This run uses the ASAP7 PDK with modified .lib files. The gates' delay, capacitance and power values were changed, so the results differ from those of the original ASAP7. The other PDK files (.lef, .gds, wire RC) are unchanged.

<file path="src/rtl/div_unit.sv">
// -----------------------------------------------------------------------------
// div_unit
//
// Iterative 32-bit integer divider for the RV32M DIV/DIVU/REM/REMU
// instructions. It sits beside the single-cycle ALU in the execute stage and
// produces one quotient bit per cycle using restoring shift-subtract. Signed
// operations run on operand magnitudes, and the sign is fixed up afterwards.
// Division by zero and signed overflow need no special case: the datapath
// already produces the RISC-V-mandated values for them.
//
// Ports
//   CLK          rising-edge clock
//   nRST         asynchronous active-low reset
//   start        request; accepted in IDLE or DONE when flush is low
//   op           00 DIV, 01 DIVU, 10 REM, 11 REMU
//   dividend     first operand, captured when the request is accepted
//   divisor      second operand, captured when the request is accepted
//   flush        synchronous abort; returns to IDLE without a done pulse
//   busy         high while the unit is in CALC or SIGN (pipeline stall)
//   done         one-cycle completion pulse
//   result       registered quotient or remainder, held between completions
//   div_by_zero  registered; divisor was zero for the completed operation
// -----------------------------------------------------------------------------
module div_unit #(
  parameter int DATA_W = 32
) (
  input  logic              CLK,
  input  logic              nRST,
  input  logic              start,
  input  logic [1:0]        op,
  input  logic [DATA_W-1:0] dividend,
  input  logic [DATA_W-1:0] divisor,
  input  logic              flush,
  output logic              busy,
  output logic              done,
  output logic [DATA_W-1:0] result,
  output logic              div_by_zero
);

  localparam int CNT_W = $clog2(DATA_W);

  typedef enum logic [1:0] {
    IDLE,
    CALC,
    SIGN,
    DONE
  } state_t;

  state_t            state;
  logic [CNT_W-1:0]  cnt;
  logic [DATA_W-1:0] quo;      // starts as |dividend|, ends as |quotient|
  logic [DATA_W-1:0] rem;      // partial remainder
  logic [DATA_W-1:0] dvs;      // |divisor|
  logic              sel_rem;  // 1 for REM/REMU
  logic              neg_quo;
  logic              neg_rem;
  logic              dvz;

  // Sign handling of the incoming operands. For the unsigned ops both flags
  // stay low, so the raw operands go straight through.
  logic              dvd_neg;
  logic              dvs_neg;
  logic [DATA_W-1:0] dvd_mag;
  logic [DATA_W-1:0] dvs_mag;

  assign dvd_neg = ~op[0] & dividend[DATA_W-1];
  assign dvs_neg = ~op[0] & divisor[DATA_W-1];
  assign dvd_mag = dvd_neg ? (~dividend + 1'b1) : dividend;
  assign dvs_mag = dvs_neg ? (~divisor + 1'b1) : divisor;

  // One restoring step. The shifted remainder is one bit wider than the
  // operands because it can reach 2*|divisor|-1. A zero divisor always
  // "fits", so the quotient becomes all ones and the remainder collects the
  // dividend bits. That is exactly the RISC-V divide-by-zero result.
  logic [DATA_W:0]   shifted;
  logic [DATA_W:0]   diff;
  logic              fits;

  assign shifted = {rem, quo[DATA_W-1]};
  assign diff    = shifted - {1'b0, dvs};
  assign fits    = (shifted >= {1'b0, dvs});

  // Final sign fix-up, used in the SIGN state.
  logic [DATA_W-1:0] quo_final;
  logic [DATA_W-1:0] rem_final;

  assign quo_final = neg_quo ? (~quo + 1'b1) : quo;
  assign rem_final = neg_rem ? (~rem + 1'b1) : rem;

  // Single state machine. Every output is registered here. flush takes
  // precedence over any state activity and over a simultaneous start.
  always_ff @(posedge CLK or negedge nRST) begin
    if (!nRST) begin
      state       <= IDLE;
      cnt         <= '0;
      quo         <= '0;
      rem         <= '0;
      dvs         <= '0;
      sel_rem     <= 1'b0;
      neg_quo     <= 1'b0;
      neg_rem     <= 1'b0;
      dvz         <= 1'b0;
      busy        <= 1'b0;
      done        <= 1'b0;
      result      <= '0;
      div_by_zero <= 1'b0;
    end else if (flush) begin
      state <= IDLE;
      busy  <= 1'b0;
      done  <= 1'b0;
    end else begin
      case (state)
        IDLE, DONE: begin
          done <= 1'b0;
          if (start) begin
            quo     <= dvd_mag;
            rem     <= '0;
            dvs     <= dvs_mag;
            sel_rem <= op[1];
            // A zero divisor suppresses quotient negation so the result is
            // all ones for every op.
            neg_quo <= (dvd_neg ^ dvs_neg) & (divisor != '0);
            neg_rem <= dvd_neg;
            dvz     <= (divisor == '0);
            cnt     <= CNT_W'(DATA_W - 1);
            busy    <= 1'b1;
            state   <= CALC;
          end else begin
            state <= IDLE;
          end
        end

        CALC: begin
          rem <= fits ? diff[DATA_W-1:0] : shifted[DATA_W-1:0];
          quo <= {quo[DATA_W-2:0], fits};
          if (cnt == '0) begin
            state <= SIGN;
          end else begin
            cnt <= cnt - 1'b1;
          end
        end

        SIGN: begin
          result      <= sel_rem ? rem_final : quo_final;
          div_by_zero <= dvz;
          done        <= 1'b1;
          busy        <= 1'b0;
          state       <= DONE;
        end

        default: begin
          state <= IDLE;
          busy  <= 1'b0;
          done  <= 1'b0;
        end
      endcase
    end
  end

endmodule
</file>
<file path="config.mk">
export PLATFORM = asap7
export DESIGN_NAME = div_unit
export DESIGN_NICKNAME = d
export VERILOG_FILES = /design/src/rtl/div_unit.sv
export SDC_FILE = /design/constraint.sdc
export NUM_CORES = 1
export LEC_CHECK = 0
export ABC_AREA = 1
export BUFFER_PORTS_ARGS = -buffer_cell BUFx2_ASAP7_75t_R
export CAP_MARGIN = 20
export CELL_PAD_IN_SITES_DETAIL_PLACEMENT = 1
export CELL_PAD_IN_SITES_GLOBAL_PLACEMENT = 1
export CORE_ASPECT_RATIO = 0.8
export CORE_MARGIN = 1
export CORE_UTILIZATION = 40
export CORNER = TC
export CTS_CLUSTER_SIZE = 8
export DETAILED_ROUTE_END_ITERATION = 8
export MAX_ROUTING_LAYER = M5
export PLACE_DENSITY_LB_ADDON = 0.1
export SYNTH_ARGS = -nofsm -noshare
export SYNTH_HDL_FRONTEND = slang
export SYNTH_SLANG_ARGS = --single-unit
export TC_NLDM_LIB_FILES = /design/modified/asap7sc7p5t_AO_RVT_TT_nldm_211120.lib /design/modified/asap7sc7p5t_INVBUF_RVT_TT_nldm_220122.lib /design/modified/asap7sc7p5t_OA_RVT_TT_nldm_211120.lib /design/modified/asap7sc7p5t_SIMPLE_RVT_TT_nldm_211120.lib /design/modified/asap7sc7p5t_SEQ_RVT_TT_nldm_220123.lib
</file>
<file path="constraint.sdc">
# times in ps, capacitances in fF
create_clock -name CLK -period 270 [get_ports CLK]
set_input_delay 40.5 -clock CLK [delete_from_list [all_inputs] [get_ports CLK]]
set_output_delay 40.5 -clock CLK [all_outputs]
set_load 2 [all_outputs]
</file>
<file path="asap7_excerpts/config.mk">
# Excerpt of asap7/config.mk
# A value set with ?= is a default, which the design's own settings replace.
export DONT_USE_CELLS          = *x1p*_ASAP7* *xp*_ASAP7*
export DONT_USE_CELLS          += SDF* ICG*
export PLACE_DENSITY ?= 0.60
export MIN_ROUTING_LAYER       ?= M2
export MIN_CLK_ROUTING_LAYER   ?= M4
export MAX_ROUTING_LAYER       ?= M7
</file>
<file path="asap7_excerpts/tech.lef">
# Excerpt of asap7/lef/asap7_tech_1x_201209.lef
LAYER M2
  TYPE ROUTING ;
  DIRECTION HORIZONTAL ;
  WIDTH 0.018 ;
  PITCH 0.045 0.036 ;
END M2
LAYER M3
  TYPE ROUTING ;
  DIRECTION VERTICAL ;
  PITCH 0.036 ;
  WIDTH 0.018 ;
END M3
LAYER M4
  TYPE ROUTING ;
  DIRECTION HORIZONTAL ;
  PITCH 0.048 ;
  WIDTH 0.024 ;
END M4
LAYER M5
  TYPE ROUTING ;
  DIRECTION VERTICAL ;
  PITCH 0.048 ;
  WIDTH 0.024 ;
END M5
LAYER M6
  TYPE ROUTING ;
  DIRECTION HORIZONTAL ;
  PITCH 0.064 ;
  WIDTH 0.032 ;
END M6
LAYER M7
  TYPE ROUTING ;
  DIRECTION VERTICAL ;
  PITCH 0.064 ;
  WIDTH 0.032 ;
  TYPE ROUTING ;
  DIRECTION VERTICAL ;
END M7
# Excerpt of asap7/lef/asap7sc7p5t_28_R_1x_220121a.lef
SITE asap7sc7p5t
  CLASS CORE ;
  SIZE 0.054 BY 0.270 ;
END asap7sc7p5t
</file>
<file path="asap7_excerpts/setRC.tcl">
# Excerpt of asap7/setRC.tcl
# Resistance in kohm and capacitance in fF, per um of wire. Final timing uses extracted values instead.
set_layer_rc -layer M2 -resistance 4.62311E-02 -capacitance 1.84542E-01
set_layer_rc -layer M3 -resistance 3.63251E-02 -capacitance 1.53955E-01
set_layer_rc -layer M4 -resistance 2.03083E-02 -capacitance 1.89434E-01
set_layer_rc -layer M5 -resistance 1.93005E-02 -capacitance 1.71593E-01
set_layer_rc -layer M6 -resistance 1.18619E-02 -capacitance 1.76146E-01
set_layer_rc -layer M7 -resistance 1.25311E-02 -capacitance 1.47030E-01
set_wire_rc -signal -resistance 3.23151E-02 -capacitance 1.73323E-01
set_wire_rc -clock -resistance 5.13971E-02 -capacitance 1.44549E-01
</file>
<file path="asap7_excerpts/modified/cells.lib">
/* modified .lib (not the original values) */
/* Excerpt of the modified library that the flow read. It holds, for a selection of cell families,
   the type with the most instances after synthesis (run 1). Some cells of the worst setup path
   after synthesis (run 1) are included. Some of that path's arcs have their delay table, with only
   the index points near the path's slews and loads. Further tables are examples, with their first
   few index points only. Units and nominal conditions, the same in each file, are given once.
   Everything else is left out. */
/* /design/modified/asap7sc7p5t_AO_RVT_TT_nldm_211120.lib (modified) */
library (asap7sc7p5t_AO_RVT_TT_nldm_211120) {
  delay_model : table_lookup;
  capacitive_load_unit (1,ff);
  leakage_power_unit : "1pW";
  time_unit : "1ps";
  voltage_unit : "1V";
  nom_voltage : 0.7;
  lu_table_template (delay_template_7x7_x1) {
    variable_1 : input_net_transition;
    variable_2 : total_output_net_capacitance;
  }
  cell (AO21x1_ASAP7_75t_R) {
    area : 0.08748;
    leakage_power () {
      value : 64.3065;
    }
    pin (Y) {
      direction : output;
      function : "(A1 * A2) + (B)";
    }
    pin (A1) {
      direction : input;
      capacitance : 0.361416;
    }
    pin (A2) {
      direction : input;
      capacitance : 0.370513;
    }
    pin (B) {
      direction : input;
      capacitance : 0.370979;
    }
  }
  cell (AOI21x1_ASAP7_75t_R) {
    area : 0.11664;
    pin (Y) {
      direction : output;
      function : "(!A1 * !B) + (!A2 * !B)";
      timing () {
        related_pin : "A2";
        timing_sense : negative_unate;
        timing_type : combinational;
        cell_fall (delay_template_7x7_x1) {
          index_1 ("10, 20, 40");
          index_2 ("0.36, 0.72, 1.44");
          values ( \
            "8.06442, 9.20504, 11.362", \
            "9.87706, 11.1842, 13.6286", \
            "12.5065, 14.1584, 17.115" \
          );
        }
      }
    }
    pin (A1) {
      direction : input;
      capacitance : 0.723138;
    }
    pin (A2) {
      direction : input;
      capacitance : 0.626138;
    }
    pin (B) {
      direction : input;
      capacitance : 0.737341;
    }
  }
}
/* /design/modified/asap7sc7p5t_INVBUF_RVT_TT_nldm_220122.lib (modified) */
library (asap7sc7p5t_INVBUF_RVT_TT_nldm_211120) {
  lu_table_template (delay_template_7x7_x1) {
    variable_1 : input_net_transition;
    variable_2 : total_output_net_capacitance;
  }
  cell (BUFx2_ASAP7_75t_R) {
    area : 0.0729;
    leakage_power () {
      value : 98.2267;
    }
    pin (Y) {
      direction : output;
      function : "A";
    }
    pin (A) {
      direction : input;
      capacitance : 0.443452;
    }
  }
  cell (BUFx6f_ASAP7_75t_R) {
    area : 0.1458;
    pin (Y) {
      direction : output;
      function : "A";
      timing () {
        related_pin : "A";
        timing_sense : positive_unate;
        timing_type : combinational;
        cell_rise (delay_template_7x7_x1) {
          index_1 ("20, 40, 80");
          index_2 ("5.76, 11.52");
          values ( \
            "20.5829, 24.527", \
            "25.2874, 29.2747", \
            "31.7168, 35.7736" \
          );
        }
      }
    }
    pin (A) {
      direction : input;
      capacitance : 0.998382;
    }
  }
  cell (INVx1_ASAP7_75t_R) {
    area : 0.04374;
    leakage_power () {
      value : 32.23;
    }
    pin (Y) {
      direction : output;
      function : "!A";
      timing () {
        related_pin : "A";
        timing_sense : negative_unate;
        timing_type : combinational;
        cell_rise (delay_template_7x7_x1) {
          index_1 ("20, 40");
          index_2 ("2.88, 5.76, 11.52");
          values ( \
            "18.6248, 28.5626, 48.4368", \
            "24.8478, 35.1665, 55.0114" \
          );
        }
      }
    }
    pin (A) {
      direction : input;
      capacitance : 0.42775;
    }
  }
}
/* /design/modified/asap7sc7p5t_OA_RVT_TT_nldm_211120.lib (modified) */
library (asap7sc7p5t_OA_RVT_TT_nldm_211120) {
  lu_table_template (delay_template_7x7_x1) {
    variable_1 : input_net_transition;
    variable_2 : total_output_net_capacitance;
  }
  cell (OAI21x1_ASAP7_75t_R) {
    area : 0.11664;
    leakage_power () {
      value : 71.4434;
    }
    pin (Y) {
      direction : output;
      function : "(!A1 * !A2) + (!B)";
      timing () {
        related_pin : "A1";
        timing_sense : negative_unate;
        timing_type : combinational;
        cell_rise (delay_template_7x7_x1) {
          index_1 ("10, 20, 40");
          index_2 ("0.72, 1.44");
          values ( \
            "11.1377, 13.8434", \
            "14.0955, 16.9416", \
            "18.3235, 22.0801" \
          );
        }
      }
    }
    pin (A1) {
      direction : input;
      capacitance : 1.09015;
    }
    pin (A2) {
      direction : input;
      capacitance : 0.933447;
    }
    pin (B) {
      direction : input;
      capacitance : 1.22568;
    }
  }
}
/* /design/modified/asap7sc7p5t_SIMPLE_RVT_TT_nldm_211120.lib (modified) */
library (asap7sc7p5t_SIMPLE_RVT_TT_nldm_211120) {
  lu_table_template (delay_template_7x7_x1) {
    variable_1 : input_net_transition;
    variable_2 : total_output_net_capacitance;
  }
  power_lut_template (power_template_7x7_x1) {
    variable_1 : input_transition_time;
    variable_2 : total_output_net_capacitance;
  }
  cell (AND3x1_ASAP7_75t_R) {
    area : 0.08748;
    leakage_power () {
      value : 87.6612;
    }
    pin (Y) {
      direction : output;
      function : "(A * B * C)";
      timing () {
        related_pin : "A";
        timing_sense : positive_unate;
        timing_type : combinational;
        cell_rise (delay_template_7x7_x1) {
          index_1 ("5, 10, 20");
          index_2 ("0.72, 1.44");
          values ( \
            "16.8655, 19.7779", \
            "17.8632, 20.8121", \
            "20.0701, 22.9342" \
          );
        }
      }
    }
    pin (A) {
      direction : input;
      capacitance : 0.548472;
    }
    pin (B) {
      direction : input;
      capacitance : 0.514304;
    }
    pin (C) {
      direction : input;
      capacitance : 0.51363;
    }
  }
  cell (FAx1_ASAP7_75t_R) {
    area : 0.20412;
    leakage_power () {
      value : 91.2413;
    }
    pin (CON) {
      direction : output;
      function : "(!A * !B) + (!A * !CI) + (!B * !CI)";
      timing () {
        related_pin : "A";
        timing_sense : negative_unate;
        timing_type : combinational;
        cell_rise (delay_template_7x7_x1) {
          index_1 ("5, 10");
          index_2 ("0.72, 1.44, 2.88");
          values ( \
            "19.4293, 25.1288, 36.4655", \
            "21.0477, 26.8016, 38.1244" \
          );
        }
      }
    }
    pin (SN) {
      direction : output;
      function : "(A * B * !CI) + (A * !B * CI) + (!A * B * CI) + (!A * !B * !CI)";
    }
    pin (A) {
      direction : input;
      capacitance : 1.24233;
    }
    pin (B) {
      direction : input;
      capacitance : 1.35776;
    }
    pin (CI) {
      direction : input;
      capacitance : 1.01623;
    }
  }
  cell (NAND2x1_ASAP7_75t_R) {
    area : 0.08748;
    leakage_power () {
      value : 68.4266;
    }
    pin (Y) {
      direction : output;
      function : "(!A) + (!B)";
      internal_power () {
        related_pin : "B";
        rise_power (power_template_7x7_x1) {
          index_1 ("5, 10");
          index_2 ("0.72, 1.44");
          values ( \
            "0.178383, 0.185479", \
            "0.171366, 0.176925" \
          );
        }
      }
    }
    pin (A) {
      direction : input;
      capacitance : 0.762441;
    }
    pin (B) {
      direction : input;
      capacitance : 0.762555;
    }
  }
  cell (NAND2x2_ASAP7_75t_R) {
    area : 0.1458;
    pin (Y) {
      direction : output;
      function : "(!A) + (!B)";
      timing () {
        related_pin : "B";
        timing_sense : negative_unate;
        timing_type : combinational;
        cell_fall (delay_template_7x7_x1) {
          index_1 ("10, 20");
          index_2 ("1.44, 2.88");
          values ( \
            "5.87891, 7.43313", \
            "7.36036, 9.42497" \
          );
        }
      }
    }
    pin (A) {
      direction : input;
      capacitance : 1.47998;
    }
    pin (B) {
      direction : input;
      capacitance : 1.57043;
    }
  }
  cell (NOR2x1_ASAP7_75t_R) {
    area : 0.08748;
    leakage_power () {
      value : 53.3408;
    }
    pin (Y) {
      direction : output;
      function : "(!A * !B)";
      timing () {
        related_pin : "B";
        timing_sense : negative_unate;
        timing_type : combinational;
        cell_fall (delay_template_7x7_x1) {
          index_1 ("5, 10, 20, 40");
          index_2 ("0.72, 1.44");
          values ( \
            "5.87559, 7.84778", \
            "7.1581, 9.11794", \
            "9.22886, 11.7189", \
            "12.0699, 15.4638" \
          );
        }
      }
      internal_power () {
        related_pin : "B";
        rise_power (power_template_7x7_x1) {
          index_1 ("5, 10");
          index_2 ("0.72, 1.44");
          values ( \
            "0.187026, 0.190692", \
            "0.181097, 0.186737" \
          );
        }
      }
    }
    pin (A) {
      direction : input;
      capacitance : 0.720979;
    }
    pin (B) {
      direction : input;
      capacitance : 0.73237;
    }
  }
  cell (OR3x1_ASAP7_75t_R) {
    area : 0.08748;
    leakage_power () {
      value : 41.4903;
    }
    pin (Y) {
      direction : output;
      function : "(A) + (B) + (C)";
      timing () {
        related_pin : "A";
        timing_sense : positive_unate;
        timing_type : combinational;
        cell_rise (delay_template_7x7_x1) {
          index_1 ("5, 10");
          index_2 ("0.72, 1.44");
          values ( \
            "12.1073, 14.8921", \
            "13.6322, 16.4118" \
          );
        }
      }
    }
    pin (A) {
      direction : input;
      capacitance : 0.419971;
    }
    pin (B) {
      direction : input;
      capacitance : 0.392674;
    }
    pin (C) {
      direction : input;
      capacitance : 0.392877;
    }
  }
  cell (TIEHIx1_ASAP7_75t_R) {
    area : 0.04374;
    leakage_power () {
      value : 0.613783;
    }
    pin (H) {
      direction : output;
      function : "1";
    }
  }
  cell (XOR2x2_ASAP7_75t_R) {
    area : 0.16038;
    leakage_power () {
      value : 117.255;
    }
    pin (Y) {
      direction : output;
      function : "(A * !B) + (!A * B)";
      timing () {
        related_pin : "A";
        timing_sense : positive_unate;
        timing_type : combinational;
        when : "!B";
        cell_rise (delay_template_7x7_x1) {
          index_1 ("5, 10, 20");
          index_2 ("1.44, 2.88");
          values ( \
            "15.4542, 18.0752", \
            "16.2635, 18.8827", \
            "17.7641, 20.3711" \
          );
        }
      }
    }
    pin (A) {
      direction : input;
      capacitance : 0.672211;
    }
    pin (B) {
      direction : input;
      capacitance : 0.709583;
    }
  }
}
/* /design/modified/asap7sc7p5t_SEQ_RVT_TT_nldm_220123.lib (modified) */
library (asap7sc7p5t_SEQ_RVT_TT_nldm_220123) {
  lu_table_template (delay_template_7x7) {
    variable_1 : input_net_transition;
    variable_2 : total_output_net_capacitance;
  }
  power_lut_template (passive_power_template_7x1) {
    variable_1 : input_transition_time;
  }
  cell (DFFASRHQNx1_ASAP7_75t_R) {
    area : 0.37908;
    leakage_power () {
      value : 150.049;
    }
    pin (QN) {
      direction : output;
      function : "IQN";
      timing () {
        related_pin : "CLK";
        timing_sense : non_unate;
        timing_type : rising_edge;
        cell_fall (delay_template_7x7) {
          index_1 ("5, 10");
          index_2 ("1.44, 2.88, 5.76");
          values ( \
            "49.413, 57.1337, 68.5485", \
            "50.8792, 58.6036, 70.0183" \
          );
        }
      }
    }
    pin (CLK) {
      direction : input;
      capacitance : 0.439754;
      internal_power () {
        when : "(!D * !RESETN * !SETN * !QN)";
        rise_power (passive_power_template_7x1) {
          index_1 ("5, 10, 20");
          values ( \
            "0.261674, 0.258826, 0.254043" \
          );
        }
      }
    }
    pin (D) {
      direction : input;
      capacitance : 0.533595;
    }
    pin (RESETN) {
      direction : input;
      capacitance : 0.7028;
    }
    pin (SETN) {
      direction : input;
      capacitance : 1.02548;
    }
    ff (IQN,IQNN) {
      clear : "!SETN";
      clocked_on : "CLK";
      next_state : "!D";
      preset : "!RESETN";
    }
  }
}
</file>
# results with the modified .lib
* Use of the excerpt's cells after synthesis (run 1)
Instances and area:
- NAND2x1 | count 449, total area 39.279 µm²
- INVx1 | count 275, total area 12.028 µm²
- NOR2x1 | count 196, total area 17.146 µm²
- DFFASRHQNx1 | count 142, total area 53.829 µm²
- BUFx2 | count 110, total area 8.019 µm²
- XOR2x2 | count 102, total area 16.359 µm²
- AO21x1 | count 93, total area 8.136 µm²
- OAI21x1 | count 90, total area 10.498 µm²
- AOI21x1 | count 56, total area 6.532 µm²
- AND3x1 | count 47, total area 4.112 µm²
- OR3x1 | count 18, total area 1.575 µm²
- BUFx6f | count 5, total area 0.729 µm²
- NAND2x2 | count 4, total area 0.583 µm²
- FAx1 | count 1, total area 0.204 µm²
- TIEHIx1 | count 1, total area 0.044 µm²
- types not in the excerpt (21) | count 302, total area 40.197 µm²
- all cells | count 1891, total area 219.269 µm²

* Slew, load and delay along the worst setup path after synthesis (run 1)
Ideal clock, no wire load.
Launch: path kind flip-flop to flip-flop, clock arrival at the launching flip-flop 0.0 ps
Arcs:
- DFFASRHQNx1 | pins CLK to QN, edges rise to fall, input transition 0.0 ps, load 2.97 fF, cell delay 56.0 ps
- INVx1 | pins A to Y, edges fall to rise, input transition 32.9 ps, load 4.00 fF, cell delay 26.6 ps
- NAND2x1 | pins B to Y, edges rise to fall, input transition 36.1 ps, load 1.80 fF, cell delay 12.5 ps
- AOI21x1 | pins A1 to Y, edges fall to rise, input transition 14.8 ps, load 1.19 fF, cell delay 14.4 ps
- INVx1 | pins A to Y, edges rise to fall, input transition 18.8 ps, load 0.73 fF, cell delay 8.7 ps
- NAND2x1 | pins A to Y, edges fall to rise, input transition 8.9 ps, load 1.50 fF, cell delay 10.7 ps
- NAND2x1 | pins B to Y, edges rise to fall, input transition 14.2 ps, load 0.76 fF, cell delay 6.5 ps
- NAND2x1 | pins B to Y, edges fall to rise, input transition 7.2 ps, load 1.05 fF, cell delay 7.5 ps
- AOI21x1 | pins A2 to Y, edges rise to fall, input transition 12.5 ps, load 0.76 fF, cell delay 9.8 ps
- NAND2x1 | pins B to Y, edges fall to rise, input transition 11.4 ps, load 2.18 fF, cell delay 11.9 ps
- NAND2x2 | pins B to Y, edges rise to fall, input transition 18.4 ps, load 2.09 fF, cell delay 8.0 ps
- NAND2x2 | pins B to Y, edges fall to rise, input transition 9.2 ps, load 6.87 fF, cell delay 15.0 ps
- BUFx6f | pins A to Y, edges rise to rise, input transition 26.6 ps, load 8.16 fF, cell delay 23.8 ps
- NOR2x1 | pins B to Y, edges rise to fall, input transition 15.4 ps, load 1.08 fF, cell delay 9.4 ps
- OAI21x1 | pins A1 to Y, edges fall to rise, input transition 15.2 ps, load 0.53 fF, cell delay 12.0 ps
End of the path: data arrival time 232.8 ps, required time 251.0 ps, slack 18.2 ps

# results with the modified .lib
==> impl_metrics.yaml, run 1 <==
sta:
  post_layout_min_period_ps: 273.1
  rsz_0062_raised_after_global_routing: "true"
  finalSetupTns_ps: -6.568
  max_slew_margin: 0.5411
  worst-slew-pin-transition_ps: 146.8
  finalSetupViolCount: 3
  hold_viol_final: 0
  timing.final.crit_share: 1.011
  max_freq_ghz: 3.662
  fin_ws_ps: -3.103
  skew_ps: 10.94
  final-max-slew-violation-count: 0
final_layout:
  areaGrowthSynthToFinish_pct: 16.66
  drive_above_1_share: 0.2503
  fillCellCount: 3933
  design.final.nets: 2291
  antenna-diode-count: 0
  finalInstanceArea_sq_um: 255.8
power_and_ir_drop:
  power.clock.fraction: 0.190
  power.net_switching_mw: 1.965
  sequential_cell_fraction_of_total_power: 0.218
  power.static_leakage_nw: 131.7
  internal_power_mw: 2.659
  switching_share: 0.4249
  vdd.ir_drop.worst_mv: 7.577
  combinationalPowerShare: 0.592
  cellPowerDensity_nw_per_um2: 18080
logic_synthesis:
  synthesis.area_per_instance_sq_um: 0.1160
  flip_flop_and_latch_count_after_synthesis: 142
  synth_top_cell_by_area: "DFFASRHQNx1"
  ys.flop_type: "DFFASRHQNx1"
  synth_cell_area_sq_um: 219.3
  synthDominantCellAreaShare: 0.2455
  synth.top_cells.by_area: "DFFASRHQNx1 (25%), NAND2x1 (18%), NAND3x1 (8.7%)"
  ys_types: 36
  netlist_instances: 1891
  synthArstFlopShare: 1.000
  ys.warnings.count: 1
  synth_sequential_area_ratio: 0.2455
setup_path:
  cp-end-kind: "flip-flop"
  worst_ep_arrival_time_ps: 325
  critPathLaunchType: "flip-flop"
  setup.reg_to_reg.worst_slack_ps: -3
  r2r.worst_path.cells: 12
  worst_path_max_delay_cell: "DFFASRHQNx1"
  timing.critical_path.cells: "XOR2x2 -> NOR2x1 -> INVx1 -> NOR2x1 -> AND2x4 -> AND4x1 -> NOR2x1 -> NAND2x2 -> BUFx6f -> BUFx6f -> OAI21x1 -> OAI21x1"
  crit-reg2reg-capture: "rem[0]"
  critical_path.max_fanout: 6
  critPathMaxStageDelay_ps: 59
  timing_worst_setup_path_type: "flip-flop to flip-flop"
  rr_startpoint: "rem[20]"
  crit_required_ps: 322
  critical-path-top-cell-by-count: "NOR2x1"
global_route:
  grt_remaining_overflow: 0
  grt_pass1_vias: 15480
  grt_pass1_wl_microns: 8775
  grtUsageTotal: 0.1431
  largest_net_degree_at_the_start_of_global_routing: 55
clock_tree:
  cts_tree: "done"
  max-clock-path-buffers: 2
  clock_sink_count: 142
  path_clk_slew_ps: 12
  clk-insertion-delay-late_ps: 75
  cts_buffers: 17
  clock_tree.root_cell: "BUFx8"
  htree_num_levels: 4
drt:
  routed-via-count: 16580
  routed_wirelength_microns: 5818
  avgRoutedWirePerCell_microns: 2.398
  post_drt_via_cell_ratio: 6.832
  drtIter0Drc: 209
  detail-route-antenna-nets: 0
  first_pass_iters: 4
  detail_route.drc_violations: 0
hold_path:
  min_from: "dividend[29]"
  holdPathEnd: "quo[29]"
  worstHoldPathCells: 4
  worst_hold_check_path_type: "primary input to flip-flop"
floorplan:
  fp-row-count: 77
  floorplan.die_area_sq_um: 646.4
  fp.dieH_microns: 22.94
  start_util: 0.4035
  floorplan.die.width_microns: 28.18
  floorplan.core_area_sq_um: 543.4
  floorplan.io_pins: 105
placed_design:
  placed_cell_area_sq_um: 243.4
  gp_congestion: 0.6509
  dpl.hpwl_microns: 4797
  port_buf_inserts: 104
run_status:
  outcome: "complete, but fails checks"
  violations: "setup timing"
job:
  drv_cap: 0
==> final cells by class <==
type	instances	area, sq um	area share
inverters	278	12.23	0.04782
tie cells	142	6.211	0.02428
flip-flops and latches	142	53.83	0.2104
well taps	193	5.628	0.02200
clock buffers	17	5.307	0.02075
repair buffers	293	25.18	0.09843
multi-input cells	1346	144.2	0.5637
clock inverters	15	3.222	0.01260
==> routing by layer <==
layer | wire length, microns | global-route usage
M7 | 0 | -
M6 | 0 | -
M5 | 97 | 0.02168
M4 | 418 | 0.02292
M3 | 2612 | 0.2035
M2 | 2690 | 0.2900
==> how the worst max path moves through the flow <==
| stage | startpoint | to | slack (ps) | cells past startpoint |
|---|---|---|---|---|
| 6_report | rem[20] | rem[0] | -3 | 12 |
| 2_1_floorplan | rem[11] | rem[8] | 18 | 14 |
| 3_3_place_gp | rem[20] | rem[16] | 8 | 11 |
| 4_1_cts | dvs[15] | rem[20] | 0.1 | 12 |
| 3_5_place_dp | dvs[15] | rem[20] | 5 | 12 |
| 5_1_grt | dvs[1] | rem[0] | -12 | 11 |
==> cells in the final DEF (no fill, tap or decap), drive strengths merged, types with 2 or more instances in the layout <==
master and n:
CKINVDC 8, OA21 30, NOR2 198, AO32 14, AND3 47, OR4 2
AND4 7, NOR3 10, INV 285, AO21 93, NAND2 453, DFFASRHQN 142
NAND3 119, OA211 3, AOI22 17, AO22 2, TIEHI 142, AND2 48
OR2 6, AO221 5, OAI21 90, XNOR2 22, OR3 18, BUF 310
XOR2 102, AOI21 56
==> flip-flops by register name (all words and copies together), names as in the netlist, 2 cells and up <==
register  flops
state         2
dvs          32
cnt           5
rem          32
quo          32
result       32
==> stage by stage <==
stage | total power, mW | setup WS (ps) | instances | hold slack, ps | util
after CTS | 4.595 | 0.1122 | 2414 | 2.171 | 0.4674
final | 4.624 | -3.103 | 2426 | 4.580 | 0.4708
after floorplan | 3.162 | 18.21 | 2032 | 22.51 | -
after global placement | 3.667 | 8.466 | 2355 | 47.65 | 0.4479
after global routing | 4.834 | -12.34 | 2426 | 1.757 | 0.4708
after detailed placement | 3.689 | 4.712 | 2355 | 48.55 | 0.4479
==> Yosys cell counts (3+ instances only) <==
cell type	instances
OA21x2	30
INVx1	275
BUFx6f	5
BUFx2	110
XOR2x2	102
BUFx3	7
NAND3x1	119
OAI21x1	90
DFFASRHQNx1	142
NOR3x1	10
OR2x2	6
OA211x2	3
AO21x1	93
AOI21x1	56
OR3x1	18
NOR2x1	196
AO221x1	5
NAND2x1	449
AOI22x1	17
XNOR2x2	22
AND2x2	46
AND4x1	7
AND3x1	47
AO32x1	14
INVx2	3
NAND2x2	4
==> repair_timing <==
action,4_1_cts,5_1_grt
setup buffers,2,12
pin swaps,0,12
hold endpoints to repair,36,0
setup endpoints to repair,1,41
hold buffers,25,0
resized for setup,0,14
==> power groups by stage <==
stage | sequential [mW] | combinational [mW] | clock [mW]
6_report | 1.01 | 2.74 | 0.877
2_1_floorplan | 0.997 | 2.16 | 0
3_5_place_dp | 1.02 | 2.67 | 0
5_1_grt | 1.03 | 2.89 | 0.911
3_3_place_gp | 1.02 | 2.65 | 0
4_1_cts | 1.01 | 2.70 | 0.887
==> kinds of logic (layout without fill, tap and decap cells) <==
logic type | Yosys count | count (layout) | share of synthesized area
compound gates | 311 | 311 | 0.1543
flops | 142 | 142 | 0.2455
xor+xnor | 124 | 124 | 0.09070
fa+ha+maj | 2 | 2 | 0.001529
buf+inv | 402 | 603 | 0.09941
simple gates | 909 | 909 | 0.4084
other cells | 1 | 142 | 0.0001995
==> worst max-delay path: cells and delay by family (launching register included) <==
family,cells,cell delay [ps]
AO/OA/AOI/OAI,2,23
AND/OR/NAND/NOR,6,101
buffers and inverters,3,42
XOR/XNOR,1,26
flip-flops,1,59
Note: power is estimated with default switching activity, not from simulation.
==> run 2: changes to the inputs <==
--- a/config.mk
+++ b/config.mk
@@ -16,9 +16,9 @@
 export CORNER = TC
 export CTS_CLUSTER_SIZE = 8
 export DETAILED_ROUTE_END_ITERATION = 8
-export MAX_ROUTING_LAYER = M5
 export PLACE_DENSITY_LB_ADDON = 0.1
 export SYNTH_ARGS = -nofsm -noshare
 export SYNTH_HDL_FRONTEND = slang
 export SYNTH_SLANG_ARGS = --single-unit
 export TC_NLDM_LIB_FILES = /design/modified/asap7sc7p5t_AO_RVT_TT_nldm_211120.lib /design/modified/asap7sc7p5t_INVBUF_RVT_TT_nldm_220122.lib /design/modified/asap7sc7p5t_OA_RVT_TT_nldm_211120.lib /design/modified/asap7sc7p5t_SIMPLE_RVT_TT_nldm_211120.lib /design/modified/asap7sc7p5t_SEQ_RVT_TT_nldm_220123.lib
+export TNS_END_PERCENT = 1
# results with the modified .lib
==> impl_metrics.yaml, run 2 (synthesized netlist as in run 1, its figures left out) <==
run_status:
  outcome: "complete, but fails checks"
  violations: "setup timing"
sta:
  finalSetupViolCount: 2
  max_freq_ghz: 3.688
  rsz_0062_raised_after_global_routing: "true"
  worst-slew-pin-transition_ps: 163.1
  fin_ws_ps: -1.142
  timing.final.crit_share: 1.004
  post_layout_min_period_ps: 271.1
  max_slew_margin: 0.4904
  skew_ps: 7.401
  final-max-slew-violation-count: 0
  hold_viol_final: 0
  final.hold.worst_slack_ps: 2.997
setup_path:
  timing_worst_setup_path_type: "flip-flop to flip-flop"
  crit-reg2reg-capture: "rem[1]"
  worst_ep_arrival_time_ps: 323
  r2r.worst_path.cells: 11
  cp-end-kind: "flip-flop"
  setup.reg_to_reg.worst_slack_ps: -1
  critical_path.max_fanout: 7
  crit_required_ps: 322
  critPathLaunchType: "flip-flop"
  rr_startpoint: "rem[26]"
drt:
  routed_wirelength_microns: 5955
  m4WireLength_microns: 475
  avgRoutedWirePerCell_microns: 2.454
  first_pass_iters: 4
  wl_m2_microns: 2735
  detail_route.drc_violations: 0
  drtIter0Drc: 230
  post_drt_via_cell_ratio: 6.959
  routed-via-count: 16890
  detail-route-antenna-nets: 0
  m3RoutedLength_microns: 2665
floorplan:
  floorplan.die.width_microns: 28.18
  fp.dieH_microns: 22.94
  start_util: 0.4035
  fp-row-count: 77
  floorplan.die_area_sq_um: 646.4
  floorplan.io_pins: 105
  floorplan.core_area_sq_um: 543.4
clock_tree:
  clock_sink_count: 142
  htree_num_levels: 4
  path_clk_slew_ps: 12
  cts_tree: "done"
  cts_buffers: 17
  max-clock-path-buffers: 2
  clock_tree.root_cell: "BUFx8"
  clk-insertion-delay-late_ps: 73
placed_design:
  port_buf_inserts: 104
  dpl.hpwl_microns: 4859
  gp_congestion: 0.6070
  placed_cell_area_sq_um: 242.6
  dp_worst_setup_slack_ps: -5.282
global_route:
  largest_net_degree_at_the_start_of_global_routing: 48
  grt_pass1_vias: 15440
  grt_pass1_wl_microns: 8769
  grtUsageTotal: 0.1106
  grt_remaining_overflow: 0
power_and_ir_drop:
  internal_power_mw: 2.668
  switching_share: 0.4249
  vdd.ir_drop.worst_mv: 6.627
  power.clock.fraction: 0.188
  power.static_leakage_nw: 132.6
  cellPowerDensity_nw_per_um2: 18170
  combinationalPowerShare: 0.595
  power.net_switching_mw: 1.971
  sequential_cell_fraction_of_total_power: 0.217
job:
  drv_cap: 0
final_layout:
  final_common_cell: "NAND2x1"
  layout_common_cells: "NAND2x1 (447), INVx1 (269), NOR2x1 (190)"
  multi_input_logic_area_sq_um: 144.3
  finalInstanceArea_sq_um: 255.3
  antenna-diode-count: 0
  areaGrowthSynthToFinish_pct: 16.42
  fillCellCount: 3859
  drive_above_1_share: 0.2516
  design.final.nets: 2292
  seq_area_sq_um: 53.83
hold_path:
  worst_hold_check_path_type: "primary input to asynchronous set/reset pin"
[run 2: cell types whose count changed in the layout (fill, tap and decap cells not counted), sizes merged]
cell | before | now
CKINVDC | 8 | 4
BUF | 310 | 312
INV | 285 | 287
NAND2 | 453 | 454
[run 2: worst max path at each step]
stage	startpoint	endpoint	slack [ps]
floorplan	rem[11]	rem[8]	18
global placement	rem[20]	rem[10]	-4
detailed placement	rem[22]	rem[10]	-5
CTS	dvs[15]	rem[12]	-2
global route	rem[17]	rem[2]	-8
finish	rem[26]	rem[1]	-1
[run 2: layout make-up]
| class | instances | area share |
|---|---|---|
| multi-input combinational | 1347 | 0.5654 |
| timing repair buffer | 293 | 0.09921 |
| tap | 193 | 0.02205 |
| clock buffer | 19 | 0.02170 |
| sequential | 142 | 0.2109 |
| inverter | 278 | 0.04815 |
| clock inverter | 13 | 0.008281 |
| tie | 142 | 0.02433 |
[run 2: power groups by stage]
| stage | combinational, mW | sequential (mW) | clock (mW) |
|---|---|---|---|
| after detailed placement | 2.68 | 1.02 | 0 |
| after global routing | 2.91 | 1.02 | 0.905 |
| after CTS | 2.71 | 1.01 | 0.880 |
| after floorplan | 2.16 | 0.997 | 0 |
| after global placement | 2.67 | 1.02 | 0 |
| final | 2.76 | 1.01 | 0.871 |
[run 2: what timing repair did]
item                                   CTS  global route
gates resized for setup                  2            27
endpoints found under the hold margin   40             1
setup buffers                            4            14
pin swaps                                0            14
hold buffers                            26             1
setup endpoints to repair               28            41
cloned                                   0             4
[run 2: critical path: stages (launching register included)]
cell         delay [ps]
DFFASRHQNx1          60
XNOR2x2              28
INVx1                13
NOR2x1               15
NAND2x1              13
NOR2x1               10
AND4x1               26
NOR2x2               12
NAND2x2              22
BUFx6f               26
OAI21x1              10
OAI21x1              14
[run 2: metal layers]
metal,GRT usage,vias to the layer above,share of wire
M4,0.02720,76,0.080
M2,0.2936,9660,0.46
M7,0,-,0
M5,0.01779,2,0.013
M6,0,0,0.00017
M1,-,6386,-
M3,0.2029,765,0.45
[run 2: through the flow]
| step | std cells | setup TNS [ps] | total power [mW] | utilization |
|---|---|---|---|---|
| floorplan | 2032 | 0 | 3.162 | - |
| global placement | 2346 | -22.17 | 3.687 | 0.4465 |
| detailed placement | 2346 | -38.38 | 3.705 | 0.4465 |
| CTS | 2408 | -5.721 | 4.597 | 0.4648 |
| global route | 2427 | -179.1 | 4.836 | 0.4698 |
| finish | 2427 | -1.851 | 4.639 | 0.4698 |
==> run 3: changes to the inputs <==
--- a/config.mk
+++ b/config.mk
@@ -5,18 +5,18 @@
 export SDC_FILE = /design/constraint.sdc
 export NUM_CORES = 1
 export LEC_CHECK = 0
-export ABC_AREA = 1
 export BUFFER_PORTS_ARGS = -buffer_cell BUFx2_ASAP7_75t_R
 export CAP_MARGIN = 20
 export CELL_PAD_IN_SITES_DETAIL_PLACEMENT = 1
 export CELL_PAD_IN_SITES_GLOBAL_PLACEMENT = 1
 export CORE_ASPECT_RATIO = 0.8
 export CORE_MARGIN = 1
-export CORE_UTILIZATION = 40
+export CORE_UTILIZATION = 30
 export CORNER = TC
 export CTS_CLUSTER_SIZE = 8
 export DETAILED_ROUTE_END_ITERATION = 8
 export PLACE_DENSITY_LB_ADDON = 0.1
+export SETUP_SLACK_MARGIN = 50.0
 export SYNTH_ARGS = -nofsm -noshare
 export SYNTH_HDL_FRONTEND = slang
 export SYNTH_SLANG_ARGS = --single-unit
# results with the modified .lib
==> impl_metrics.yaml, run 3 <==
logic_synthesis:
  ys_types: 42
  yosys.area_share.adder: 0.008313
  netlist_instances: 1393
  synth.most_common_cell: "DFFASRHQNx1"
  ys.warnings.count: 1
  synthArstFlopShare: 1.000
  synthesis.area_per_instance_sq_um: 0.1309
  synth_simple_gate_area_share: 0.1931
  synth_sequential_area_ratio: 0.2951
  fraction_of_synthesized_cell_area_in_xor_and_xnor_cells: 0.1442
  synth_top_cell_by_area: "DFFASRHQNx1"
  synth.top_cells.by_area: "DFFASRHQNx1 (30%), XNOR2x2 (12%), AO21x1 (5.5%)"
  yosys-top-cells-count: "DFFASRHQNx1 (142), XNOR2x2 (135), INVx1 (132)"
  flip_flop_and_latch_count_after_synthesis: 142
  ys.flop_type: "DFFASRHQNx1"
  synthDominantCellAreaShare: 0.2951
  compound_cell_area_share_of_the_yosys_netlist: 0.2750
  synth_cell_area_sq_um: 182.4
  combinational_family_with_the_most_area_after_synthesis: "compound AO/OA/AOI/OAI gates"
drt:
  wl_m2_microns: 2606
  detail_route.drc_violations: 0
  routed-via-count: 15460
  avgRoutedWirePerCell_microns: 2.649
  m3RoutedLength_microns: 2578
  first_pass_iters: 5
  routed_wirelength_microns: 5576
  detail-route-antenna-nets: 0
  post_drt_via_cell_ratio: 7.346
  drtIter0Drc: 341
  m4WireLength_microns: 280
clock_tree:
  cts_tree: "done"
  path_clk_slew_ps: 12
  max-clock-path-buffers: 2
  htree_num_levels: 4
  clk-insertion-delay-late_ps: 72
  cts_buffers: 17
  clock_tree.root_cell: "BUFx8"
  clock_sink_count: 142
sta:
  timing.final.crit_share: 1.306
  max_freq_ghz: 2.835
  skew_ps: 6.587
  final-max-slew-violation-count: 0
  post_layout_min_period_ps: 352.7
  max_slew_margin: 0.4872
  finalSetupViolCount: 62
  rsz_0062_raised_after_global_routing: "true"
  fin_ws_ps: -82.75
  worst-slew-pin-transition_ps: 164.1
  finalSetupTns_ps: -3160
  hold_viol_final: 0
final_layout:
  design.final.nets: 1961
  final_common_cell: "BUFx3"
  fillCellCount: 3696
  layout_common_cells: "BUFx3 (328), DFFASRHQNx1 (142), TIEHIx1 (142)"
  finalInstanceArea_sq_um: 236.3
  postLayoutCoreUtil: 0.3924
  antenna-diode-count: 0
  drive_above_1_share: 0.5189
  areaGrowthSynthToFinish_pct: 29.56
placed_design:
  gp_congestion: 0.5843
  dp_worst_setup_slack_ps: -110.3
  port_buf_inserts: 104
  dpl.hpwl_microns: 4453
  placed_cell_area_sq_um: 224.1
power_and_ir_drop:
  combinationalPowerShare: 0.507
  power.static_leakage_nw: 135.9
  vdd.ir_drop.worst_mv: 6.025
  cellPowerDensity_nw_per_um2: 13170
  power.net_switching_mw: 1.016
  sequential_cell_fraction_of_total_power: 0.214
  switching_share: 0.3264
  internal_power_mw: 2.096
  power.clock.fraction: 0.279
floorplan:
  floorplan.core_area_sq_um: 602.3
  floorplan.die.width_microns: 29.57
  floorplan.die_area_sq_um: 711.2
  fp.dieH_microns: 24.05
  start_util: 0.3029
  fp-row-count: 81
  floorplan.io_pins: 105
setup_path:
  critPathMaxStageDelay_ps: 52
  worst_ep_arrival_time_ps: 416
  rr_startpoint: "rem[0]"
  timing.critical_path.cells: "INVx3 -> BUFx6f -> FAx1 -> INVx1 -> AO221x1 -> AND4x1 -> OR2x2 -> AO221x1 -> AO21x1 -> XNOR2x2 -> OR3x1 -> AO32x1"
  worst_path_max_delay_cell: "DFFASRHQNx1"
  critPathLaunchType: "flip-flop"
  critical_path.max_fanout: 3
  cp-end-kind: "flip-flop"
  critical-path-top-cell-by-count: "AO221x1"
  crit_required_ps: 333
  setup.worst_path.start: "rem[0]"
  timing_worst_setup_path_type: "flip-flop to flip-flop"
run_status:
  outcome: "complete, but fails checks"
  violations: "setup timing"
global_route:
  grt_pass1_wl_microns: 8229
  grt_remaining_overflow: 0
  grtUsageTotal: 0.09426
  largest_net_degree_at_the_start_of_global_routing: 66
  grt_pass1_vias: 14150
job:
  drv_cap: 0
hold_path:
  worst_hold_check_path_type: "primary input to flip-flop"
  min_from: "op[1]"
[run 3: cells by family (layout without fill, tap and decap cells)]
kind of cell | after synthesis | after routing
other | 1 | 142
flip-flops | 142 | 142
buffers and inverters | 262 | 630
AND/OR/NAND/NOR | 382 | 382
XOR/XNOR | 164 | 164
AO/OA/AOI/OAI | 431 | 431
adder cells (fa/ha/maj) | 11 | 11
[run 3: repair_timing]
action,in CTS,in global routing
hold endpoints to repair,6,0
setup buffers,3,1
pin swaps,96,72
setup endpoints to repair,116,131
hold buffers,8,0
resized for setup,49,33
cloned,0,1
[run 3: through the flow]
step                hold WS, ps  instances  power [mW]
floorplan                 22.51       1534       1.652
global placement          43.39       2061       2.179
detailed placement        43.38       2061       2.186
CTS                      0.9550       2103       3.099
global route              1.169       2105       3.230
finish                    5.392       2105       3.112
[run 3: path summary, 6_finish.rpt]
| check | to | slack [ps] | cells after the start |
|---|---|---|---|
| min in group asynchronous | result[8] | 15 | 4 |
| worst min-delay path | sel_rem | 5 | 3 |
| max in group asynchronous | result[22] | 184 | 4 |
| worst max register to register | rem[22] | -83 | 12 |
| worst min register to register | result[4] | 47 | 1 |
| worst max-delay path | rem[22] | -83 | 12 |
[run 3: power groups by stage]
stage | logic [mW] | clock network (mW) | registers, mW
final | 1.58 | 0.868 | 0.667
after global routing | 1.65 | 0.904 | 0.676
after detailed placement | 1.51 | 0 | 0.677
after floorplan | 0.978 | 0 | 0.673
after CTS | 1.55 | 0.879 | 0.668
after global placement | 1.50 | 0 | 0.676
[run 3: layer usage]
layer | track usage | up-vias | part of all wire
M1 | - | 5754 | -
M2 | 0.2443 | 8986 | 0.47
M3 | 0.1783 | 617 | 0.46
M4 | 0.01914 | 106 | 0.050
M5 | 0.02016 | 0 | 0.020
M6 | 0 | 0 | 0
M7 | 0 | - | 0
[run 3: final cells by class]
class | instances | area (sq um) | share of cell area
Clock buffer | 19 | 5.497 | 0.02326
Clock inverter | 12 | 2.318 | 0.009809
Inverter | 133 | 6.167 | 0.02610
Multi-Input combinational cell | 988 | 114.5 | 0.4847
Sequential cell | 142 | 53.83 | 0.2278
Tap cell | 203 | 5.919 | 0.02505
Tie cell | 142 | 6.211 | 0.02628
Timing Repair Buffer | 466 | 41.84 | 0.1771
[run 3: critical path: cells and delay by family (launching register included)]
| kind | cells | cell delay (ps) |
|---|---|---|
| flops | 1 | 52 |
| compound gates | 4 | 132 |
| simple gates | 3 | 67 |
| xor+xnor | 1 | 21 |
| buf+inv | 3 | 37 |
| fa+ha+maj | 1 | 34 |
